[src/rtl/uart_rx_pkg.sv]
// Shared definitions for the UART receiver: state encoding, default frame shape
// and oversampling constants.
package uart_rx_pkg;

  typedef enum logic [1:0] {
    ST_IDLE  = 2'b00,
    ST_START = 2'b01,
    ST_DATA  = 2'b10,
    ST_STOP  = 2'b11
  } state_t;

  localparam int DBIT_DEF    = 8;
  localparam int SB_TICK_DEF = 16;
  localparam int OVERSAMPLE  = 16;
  localparam int MID_BIT     = 7;

  // Tick counter must hold OVERSAMPLE-1 even when the stop phase is short.
  function automatic int tick_cnt_width(input int sb_tick);
    return ($clog2(sb_tick) < 4) ? 4 : $clog2(sb_tick);
  endfunction

endpackage

[src/rtl/uart_rx.sv]
// 16x oversampled 8N1-style UART receiver: deframes LSB-first characters,
// drops start-bit glitches and flags a low stop-bit sample as a framing error.
//
// state | meaning
// IDLE  | line idle, waiting for falling edge on i_rx
// START | counting to mid start bit, confirming it is still low
// DATA  | sampling one data bit every 16 ticks, shifting LSB first
// STOP  | waiting SB_TICK ticks, then pulsing done/frame_err
module uart_rx
  import uart_rx_pkg::*;
#(
  parameter int DBIT    = DBIT_DEF,
  parameter int SB_TICK = SB_TICK_DEF
) (
  input  logic            i_clk,
  input  logic            i_reset,
  input  logic            i_rx,
  input  logic            i_s_tick,
  output logic [DBIT-1:0] o_dout,
  output logic            o_rx_done_tick,
  output logic            o_frame_err
);

  localparam int SW = tick_cnt_width(SB_TICK);
  localparam int NW = $clog2(DBIT);

  localparam logic [SW-1:0] S_MID      = SW'(MID_BIT);
  localparam logic [SW-1:0] S_BIT_END  = SW'(OVERSAMPLE - 1);
  localparam logic [SW-1:0] S_STOP_END = SW'(SB_TICK - 1);
  localparam logic [NW-1:0] N_LAST     = NW'(DBIT - 1);

  state_t          r_state, w_state;
  logic [SW-1:0]   r_s, w_s;
  logic [NW-1:0]   r_n, w_n;
  logic [DBIT-1:0] r_b, w_b;
  logic            w_done;
  logic            w_ferr;

  always_ff @(posedge i_clk) begin
    if (i_reset) begin
      r_state <= ST_IDLE;
      r_s     <= '0;
      r_n     <= '0;
      r_b     <= '0;
    end else begin
      r_state <= w_state;
      r_s     <= w_s;
      r_n     <= w_n;
      r_b     <= w_b;
    end
  end

  always_comb begin
    w_state = r_state;
    w_s     = r_s;
    w_n     = r_n;
    w_b     = r_b;
    w_done  = 1'b0;
    w_ferr  = 1'b0;
    unique case (r_state)
      ST_IDLE: begin
        // Edge detect runs every clk so the start bit is caught before the next tick.
        if (!i_rx) begin
          w_state = ST_START;
          w_s     = '0;
        end
      end
      ST_START: begin
        if (i_s_tick) begin
          if (r_s == S_MID) begin
            if (!i_rx) begin
              w_state = ST_DATA;
              w_s     = '0;
              w_n     = '0;
            end else begin
              w_state = ST_IDLE;
            end
          end else begin
            w_s = r_s + SW'(1);
          end
        end
      end
      ST_DATA: begin
        if (i_s_tick) begin
          if (r_s == S_BIT_END) begin
            w_b = {i_rx, r_b[DBIT-1:1]};
            w_s = '0;
            if (r_n == N_LAST) begin
              w_state = ST_STOP;
            end else begin
              w_n = r_n + NW'(1);
            end
          end else begin
            w_s = r_s + SW'(1);
          end
        end
      end
      ST_STOP: begin
        if (i_s_tick) begin
          if (r_s == S_STOP_END) begin
            w_done  = 1'b1;
            w_ferr  = ~i_rx;
            w_state = ST_IDLE;
          end else begin
            w_s = r_s + SW'(1);
          end
        end
      end
      default: w_state = ST_IDLE;
    endcase
  end

  assign o_dout         = r_b;
  assign o_rx_done_tick = w_done;
  assign o_frame_err    = w_ferr;

endmodule

[config.mk]
export PLATFORM = ihp-sg13g2
export DESIGN_NAME = uart_rx
export DESIGN_NICKNAME = d
export VERILOG_FILES = /design/src/rtl/uart_rx_pkg.sv /design/src/rtl/uart_rx.sv
export SDC_FILE = /design/constraint.sdc
export NUM_CORES = 1
export LEC_CHECK = 0
export BUFFER_PORTS_ARGS = -buffer_cell sg13g2_buf_2
export CORE_MARGIN = 22
export CORE_UTILIZATION = 45
export DETAILED_ROUTE_END_ITERATION = 7
export HOLD_SLACK_MARGIN = 0.06
export MAX_ROUTING_LAYER = Metal4
export PLACE_DENSITY = 0.74
export SLEW_MARGIN = 10
export SYNTH_ARGS = -nofsm -noshare
export SYNTH_HDL_FRONTEND = slang
export SYNTH_SLANG_ARGS = --single-unit
[constraint.sdc]
create_clock -name i_clk -period 1.2 [get_ports i_clk]
set_input_delay 0.18 -clock i_clk [delete_from_list [all_inputs] [get_ports i_clk]]
set_output_delay 0.18 -clock i_clk [all_outputs]
set_load 0.02 [all_outputs]
==> flow_metrics.py, run 1 <==
metrics = {
    "run_status": {
        "status": "finished clean",
    },
    "global_routing": {
        "grt_use_metal3_pct": 6.03,
        "grt_max_degree": 9,
        "grt_first_pass_wirelength_um": 5110,
        "busiest_layer": "Metal2",
        "globalRoute.totalOverflow": 0,
        "antenna_found_initial": 0,
        "grt_pass1_vias": 918,
        "grt_usage_pct": 5.82,
        "use_metal4_pct": 0.266,
        "use_metal2_pct": 11.1,
    },
    "timing": {
        "hold_slack_ns": 0.156,
        "min_period_ns": 1.14,
        "rsz0062_at_grt": "false",
        "fin_crit_sh_pct": 94.8,
        "fmax_mhz": 879,
        "maxSlewViolCount": 0,
        "fanout_violations": 0,
        "finalSetupTns_ns": 0,
        "slew_headroom_pct": 93.7,
        "tightestPinTransition_ns": 0.157,
        "final.setup_skew_ns": 0.00623,
        "setup_viol": 0,
        "finalHoldViolations": 0,
    },
    "drt": {
        "drt_iter0_markers": 52,
        "via_per_inst": 5.72,
        "vias": 944,
        "drt_first_pass_iters": 4,
        "wl_um": 3180,
        "antenna_left": 0,
        "wl_per_cell_um": 19.3,
        "drcViolationCount": 0,
    },
    "clocking": {
        "cts-root-buf": "buf_2",
        "cts_max_level": 2,
        "clock_path_buffers": 2,
        "clk_pin_slew_worst_paths_ns": 0.05,
        "cts-buffers-inserted": 5,
        "cts_tree": "built",
        "clk_latency_ns": 0.19,
        "postCtsHoldBufs": 0,
        "clock_sinks": 17,
    },
    "yosys": {
        "synth.most_common_cell": "nand2_1",
        "synth_flop_cell": "dfrbpq_1",
        "synth_largest_area_cell": "dfrbpq_1",
        "yosysWarningCount": 1,
        "yosysUniqueCellTypes": 23,
        "netlist_instances": 118,
        "synth_commonest_cells": "nand2_1, a21oi_1, dfrbpq_1",
        "synth-seq-cells": 17,
        "synth_top_area_share_pct": 47.6,
        "syn_avg_cell_area_um2": 14.8,
        "ys_seq_area_share_pct": 47.6,
        "netlist_area_um2": 1750,
        "synthTopCellsByArea": "dfrbpq_1, a21oi_1, nand2_1, nor2_1, and3_1",
    },
    "cells_and_area": {
        "final_nets": 168,
        "insertedDiodeCount": 0,
        "utilization_pct": 56.9,
        "drive_gt1_share_pct": 16.4,
        "syn_to_final_growth_pct": 21.7,
    },
    "worst_setup_path": {
        "arrival_ns": 0.96,
        "r2r-start": "r_s[3]",
        "cp_max_fo": 6,
        "reg2reg_slack_ns": 0.17,
        "r2r_end": "o_dout[1]",
        "crit_required_ns": 1.02,
        "startpoint_type": "flop",
        "cp-end-kind": "primary output",
        "criticalPathCategory": "reg -> out",
        "rr_worst_depth": 7,
    },
    "floorplan": {
        "ios": 14,
        "std_cell_rows": 16,
        "die_area_um2": 11300,
        "coreArea_um2": 3740,
        "fp.dieW_um": 106,
        "start_util_pct": 46.8,
        "taps": 0,
        "die-height_um": 106,
    },
    "pwr": {
        "clkPwrFrac_pct": 21.5,
        "seqPwrFrac_pct": 74.4,
        "p_sw_share_pct": 15.9,
        "ir_worst_vdd_mv": 4.62,
        "power.switching_uw": 165,
        "power.density_nw_per_um2": 486,
        "p_comb_share_pct": 4.1,
        "p_int_uw": 870,
        "p_leak_uw": 0.107,
    },
    "min_path": {
        "holdPathStages": 2,
        "hold_path.class": "in -> reg",
        "hold_end": "r_s[0]",
        "hp-start": "i_reset",
    },
    "place": {
        "io_buffers": 13,
        "dpl.hpwl_um": 2440,
        "gp_congestion": 0.589,
    },
    "run": {
        "max_cap_violations": 0,
    },
}
[critical path: stages, from the launching register on]
cell	delay, ns
dfrbpq_2	0.22
and3_1	0.14
and2_1	0.10
and2_1	0.10
nor2b_1	0.10
buf_2	0.11
[cells by family (layout without fill, tap and decap cells)]
logic type / after synthesis / count (layout) / share of synthesized area, %
other cells: 1 / 17 / 0.415
simple gates: 57 / 57 / 29.7
compound gates: 31 / 31 / 17.9
flops: 17 / 17 / 47.6
buf+inv: 12 / 43 / 4.35
[worst max path at each step]
stage	start	endpoint	slack, ns	cells past startpoint
after CTS	r_s[0]	o_frame_err	0.004	5
after floorplan	r_s[3]	o_frame_err	0.18	4
after global routing	r_state[1]	o_frame_err	0.01	5
final	r_s[0]	o_frame_err	0.06	5
after global placement	r_s[3]	o_dout[4]	0.20	6
after detailed placement	i_s_tick	o_dout[5]	0.17	6
[repair_timing]
item / CTS / global route
pin swaps: 0 / 2
cloned: 0 / 0
setup buffers: 0 / 6
resized for setup: 3 / 2
endpoints found under the setup margin: 1 / 1
[flip-flops by register name (all words and copies together), names as in the netlist]
signal	cells
o_dout	8
r_s	4
r_n	3
r_state	2
[stage by stage]
step | setup WS [ns] | total power [µW] | cell area, µm² | instances
4_1_cts | 0.00426 | 1040 | 2080 | 159
6_report | 0.0620 | 1030 | 2130 | 165
2_1_floorplan | 0.179 | 809 | 1870 | 134
3_5_place_dp | 0.170 | 822 | 2010 | 151
5_1_grt | 0.0149 | 1070 | 2130 | 165
3_3_place_gp | 0.202 | 821 | 2010 | 151
[cell usage in the layout, fill, tap and decap left out, drive strengths merged, types with 3 or more instances in the layout]
| master | n |
|---|---|
| o21ai | 6 |
| a21o | 3 |
| a21oi | 19 |
| nand3 | 3 |
| nand2 | 19 |
| nor2 | 9 |
| a221oi | 3 |
| dfrbpq | 17 |
| nor3 | 5 |
| inv | 9 |
| tiehi | 17 |
| and3 | 5 |
| and2 | 5 |
| buf | 34 |
[power groups by stage]
stage | Clock [µW] | Sequential, µW | Combinational (µW)
after CTS | 230 | 768 | 41.5
after detailed placement | 0 | 781 | 41.2
after global placement | 0 | 781 | 39.7
final | 222 | 770 | 42.7
after global routing | 250 | 768 | 48.8
after floorplan | 0 | 781 | 28.2
[final cells by class]
cell class,count,area (µm²)
inverter,6,32.7
sequential,17,842
clock inverter,3,16.3
fill,217,1610
timing repair buffer,29,236
clock buffer,5,45.4
tie,17,123
multi-input combinational,88,835
[layer usage]
metal / routed length, µm / vias up
Metal3: 1290 / 27
Metal1: - / 499
Metal2: 1770 / 418
Metal4: 128 / 0
Metal5: 0 / -
Power figures use the tool's default switching activity.
==> run 2, diff against run 1 <==
- CAP_MARGIN: not set -> 5
- CORE_MARGIN: 22 -> not set
==> flow_metrics.py, run 2 (synthesis results as in run 1) <==
metrics = {
    "run_status": {
        "status": "finished clean",
    },
    "timing": {
        "slew_headroom_pct": 93.6,
        "fmax_mhz": 886,
        "final.setup_skew_ns": 0.00546,
        "finalHoldViolations": 0,
        "setup_viol": 0,
        "tightestPinTransition_ns": 0.160,
        "fanout_violations": 0,
        "maxSlewViolCount": 0,
        "min_period_ns": 1.13,
        "fin_crit_sh_pct": 94.0,
        "finalSetupTns_ns": 0,
    },
    "floorplan": {
        "ios": 14,
        "die-height_um": 97.4,
        "coreArea_um2": 3740,
        "die_area_um2": 9480,
        "fp.dieW_um": 97.4,
        "taps": 0,
        "std_cell_rows": 16,
        "start_util_pct": 46.8,
    },
    "drt": {
        "vias": 944,
        "drt_iter0_markers": 126,
        "via_per_inst": 5.59,
        "wl_per_cell_um": 19.0,
        "drcViolationCount": 0,
        "drt_first_pass_iters": 4,
        "antenna_left": 0,
        "wl_um": 3210,
    },
    "min_path": {
        "hold_path.class": "in -> reg",
        "holdPathStages": 2,
        "hold_end": "o_dout[7]",
        "hp-start": "i_reset",
    },
    "global_routing": {
        "grt_usage_pct": 7.18,
        "grt_max_degree": 9,
        "globalRoute.totalOverflow": 0,
        "antenna_found_initial": 0,
        "grt_first_pass_wirelength_um": 5330,
        "grt_pass1_vias": 927,
    },
    "clocking": {
        "clk_latency_ns": 0.19,
        "cts_tree": "built",
        "clock_path_buffers": 2,
        "clock_sinks": 17,
        "cts-root-buf": "buf_2",
        "cts-buffers-inserted": 5,
        "clk_pin_slew_worst_paths_ns": 0.05,
        "cts_max_level": 2,
    },
    "pwr": {
        "p_leak_uw": 0.106,
        "power.density_nw_per_um2": 480,
        "ir_worst_vdd_mv": 4.77,
    },
    "cells_and_area": {
        "drive_gt1_share_pct": 16.6,
        "fill_cells": 215,
        "final_cell_mix": "buf_1, nand2_1, a21oi_1, buf_2, tiehi",
        "final_common_cell": "buf_1",
        "insertedDiodeCount": 0,
        "final_nets": 172,
        "syn_to_final_growth_pct": 23.3,
        "largest_register_ffs": 8,
        "finish.instance_area_um2": 2160,
    },
    "worst_setup_path": {
        "criticalPathCategory": "reg -> out",
        "r2r_end": "r_s[1]",
        "cp_max_fo": 5,
        "cp-end-kind": "primary output",
        "arrival_ns": 0.95,
        "crit_required_ns": 1.02,
        "startpoint_type": "flop",
        "path_common_cell": "and2_1",
        "critical-path-max-stage-delay_ns": 0.22,
        "crit_slowest_cell": "dfrbpq_2",
        "rr_worst_depth": 6,
        "r2r-start": "r_state[1]",
        "reg2reg_slack_ns": 0.11,
        "worstPathCellList": "and3_2 -> and2_1 -> and2_1 -> nor2b_1 -> buf_2",
    },
    "place": {
        "gp_congestion": 0.570,
        "place_area_um2": 2010,
        "dpl.hpwl_um": 2310,
        "io_buffers": 13,
    },
    "run": {
        "max_cap_violations": 0,
    },
}
==> run 2: changes by cell type in the layout (fill, tap and decap cells not counted), sizes merged <==
cell,previous run,this run
buf,34,38
==> run 2: per-stage QoR <==
stage / worst slack, ns / util (%) / hold slack, ns / instances / total power, µW
after floorplan: 0.179 / - / 0.275 / 134 / 809
after global placement: 0.211 / 53.8 / 0.290 / 151 / 821
after detailed placement: 0.189 / 53.8 / 0.297 / 151 / 822
after CTS: 0.00592 / 55.6 / 0.154 / 159 / 1040
after global routing: -0.00449 / 57.7 / 0.152 / 169 / 1070
final: 0.0718 / 57.7 / 0.159 / 169 / 1040
==> run 2: where the power goes <==
group | switching, µW | internal [µW]
combinational | 31.9 | 14.1
sequential | 1.97 | 768
clock | 130 | 90.2
==> run 2: worst max-delay path, delay by kind of cell, from the launching register on <==
family                 cells  cell delay [ns]
AND/OR/NAND/NOR            4             0.44
flip-flops                 1             0.22
buffers and inverters      1             0.11
==> run 2: layout make-up <==
cell class | instances | area (µm²) | share of cell area, %
Sequential cell | 17 | 844 | 39.1
Tie cell | 17 | 123 | 5.71
Clock inverter | 3 | 16.3 | 0.756
Multi-Input combinational cell | 88 | 835 | 38.7
Timing Repair Buffer | 33 | 263 | 12.2
Clock buffer | 5 | 45.4 | 2.10
Inverter | 6 | 32.7 | 1.51
==> run 2: worst max-delay path by stage <==
stage	startpoint	end	slack [ns]	cells past startpoint
finish	r_s[1]	o_frame_err	0.07	5
global route	r_s[1]	o_frame_err	-0.004	5
CTS	r_s[0]	o_frame_err	0.006	5
detailed placement	i_s_tick	o_dout[6]	0.19	6
global placement	r_s[3]	o_frame_err	0.21	5
floorplan	r_s[3]	o_frame_err	0.18	4
==> run 2: layer usage <==
layer	GRT usage, %	vias up	wire, µm
Metal3	6.99	27	1280
Metal5	-	-	0
Metal2	14.5	411	1770
Metal1	-	506	-
Metal4	0.106	0	156
==> run 2: what timing repair did <==
action | CTS | global route
endpoints found under the hold margin | 0 | 0
gates resized for setup | 3 | 4
setup endpoints to repair | 1 | 1
hold buffers | 0 | 0
setup buffers | 0 | 10
pin swaps | 0 | 2
==> run 3, diff against run 2 <==
- clock period: 1.2 -> 1.1 ns (I/O delays scaled with it)
==> flow_metrics.py, run 3 (synthesis results as in run 1) <==
metrics = {
    "run_status": {
        "status": "finished clean",
    },
    "cells_and_area": {
        "final_cell_mix": "buf_1, buf_2, nand2_1",
        "final_nets": 178,
        "drive_gt1_share_pct": 20.0,
        "syn_to_final_growth_pct": 29.0,
        "insertedDiodeCount": 0,
        "largest_register_ffs": 8,
        "finish.instance_area_um2": 2260,
        "utilization_pct": 60.3,
        "final_cells": 175,
        "final_common_cell": "buf_1",
    },
    "timing": {
        "hold_slack_ns": 0.143,
        "setup_viol": 0,
        "fmax_mhz": 921,
        "rsz0062_at_grt": "true",
        "finalHoldViolations": 0,
        "tightestPinTransition_ns": 0.162,
        "fin_crit_sh_pct": 98.7,
        "slew_headroom_pct": 93.5,
        "min_period_ns": 1.09,
        "final.setup_skew_ns": 0.00399,
        "maxSlewViolCount": 0,
        "finalSetupTns_ns": 0,
        "fanout_violations": 0,
    },
    "place": {
        "gp_congestion": 0.569,
        "place_area_um2": 2020,
        "io_buffers": 13,
        "dpl.hpwl_um": 2460,
        "dp_cells": 152,
    },
    "worst_setup_path": {
        "criticalPathCategory": "reg -> out",
        "crit_required_ns": 0.94,
        "path_common_cell": "and2_1",
        "cp-end-kind": "primary output",
        "cp_max_fo": 2,
        "critical-path-max-stage-delay_ns": 0.20,
        "arrival_ns": 0.92,
        "worstPathCellList": "and3_1 -> and2_1 -> and2_1 -> nor2b_2 -> buf_8",
        "startpoint_type": "flop",
        "crit_slowest_cell": "dfrbpq_2",
    },
    "pwr": {
        "ir_worst_vdd_mv": 6.14,
        "p_comb_share_pct": 4.5,
        "clkPwrFrac_pct": 22.2,
        "power.switching_uw": 192,
        "p_leak_uw": 0.101,
        "p_sw_share_pct": 16.8,
        "seqPwrFrac_pct": 73.3,
        "power.density_nw_per_um2": 506,
        "p_int_uw": 950,
    },
    "floorplan": {
        "start_util_pct": 46.8,
        "ios": 14,
        "taps": 0,
        "coreArea_um2": 3740,
        "die_area_um2": 9480,
        "die-height_um": 97.4,
        "fp.dieW_um": 97.4,
        "std_cell_rows": 16,
    },
    "global_routing": {
        "grt_first_pass_wirelength_um": 5670,
        "antenna_found_initial": 0,
        "grt_pass1_vias": 968,
        "globalRoute.totalOverflow": 0,
        "grt_usage_pct": 7.86,
        "grt_max_degree": 9,
    },
    "clocking": {
        "cts_max_level": 2,
        "cts_tree": "built",
        "clk_pin_slew_worst_paths_ns": 0.05,
        "clock_path_buffers": 2,
        "clk_latency_ns": 0.20,
        "cts-buffers-inserted": 5,
        "clock_sinks": 17,
        "cts-root-buf": "buf_2",
    },
    "drt": {
        "wl_um": 3460,
        "wl_per_cell_um": 19.8,
        "drt_first_pass_iters": 4,
        "antenna_left": 0,
        "drt_iter0_markers": 85,
        "via_per_inst": 5.78,
        "vias": 1012,
        "drcViolationCount": 0,
    },
    "min_path": {
        "hold_path.class": "in -> reg",
    },
    "run": {
        "max_cap_violations": 0,
    },
}
run 3: per-layer routing:
metal / GRT usage [%] / vias up / share of wire (%) / wire length [µm]
Metal5: - / - / 0 / 0
Metal4: 0.424 / 0 / 7.1 / 244
Metal3: 7.22 / 54 / 38 / 1330
Metal2: 16.1 / 437 / 54 / 1880
Metal1: - / 521 / - / -
run 3: layout make-up:
type | count | area [µm²]
repair buffers | 39 | 350
clock buffers | 5 | 45.4
tie cells | 17 | 123
inverters | 6 | 32.7
flip-flops and latches | 17 | 842
multi-input cells | 88 | 849
clock inverters | 3 | 16.3
fillers | 213 | 1490
run 3: worst paths after layout:
check / start / to / slack (ns) / depth (start not counted)
setup / recovery: r_s[0] / o_frame_err / 0.01 / 5
hold / removal: i_reset / r_s[0] / 0.14 / 2
setup reg to reg: r_s[0] / r_s[2] / 0.09 / 6
hold reg to reg: o_dout[3] / o_dout[2] / 0.31 / 2
run 3: metrics by stage:
stage / power [µW] / setup slack (ns)
after CTS: 1150 / 0.00278
after detailed placement: 897 / 0.0629
after global placement: 896 / 0.0914
final: 1140 / 0.0141
after global routing: 1190 / -0.0568
after floorplan: 882 / 0.0935
run 3: worst max-delay path, delay by kind of cell (launching register included):
family	cells	cell delay, ns
buf+inv	1	0.09
flops	1	0.20
simple gates	4	0.43
run 3: power by group through the flow:
stage,clock (µW),combinational (µW),sequential [µW]
CTS,260,48.1,837
finish,253,51.6,838
floorplan,0,30.7,851
detailed placement,0,44.9,852
global route,294,58.8,835
global placement,0,43.7,852
run 3: what timing repair did:
action,4_1_cts,5_1_grt
setup endpoints to repair,2,12
setup buffers,9,6
resized for setup,5,12
pin swaps,1,9
endpoints found under the hold margin,0,0
hold buffers,0,0
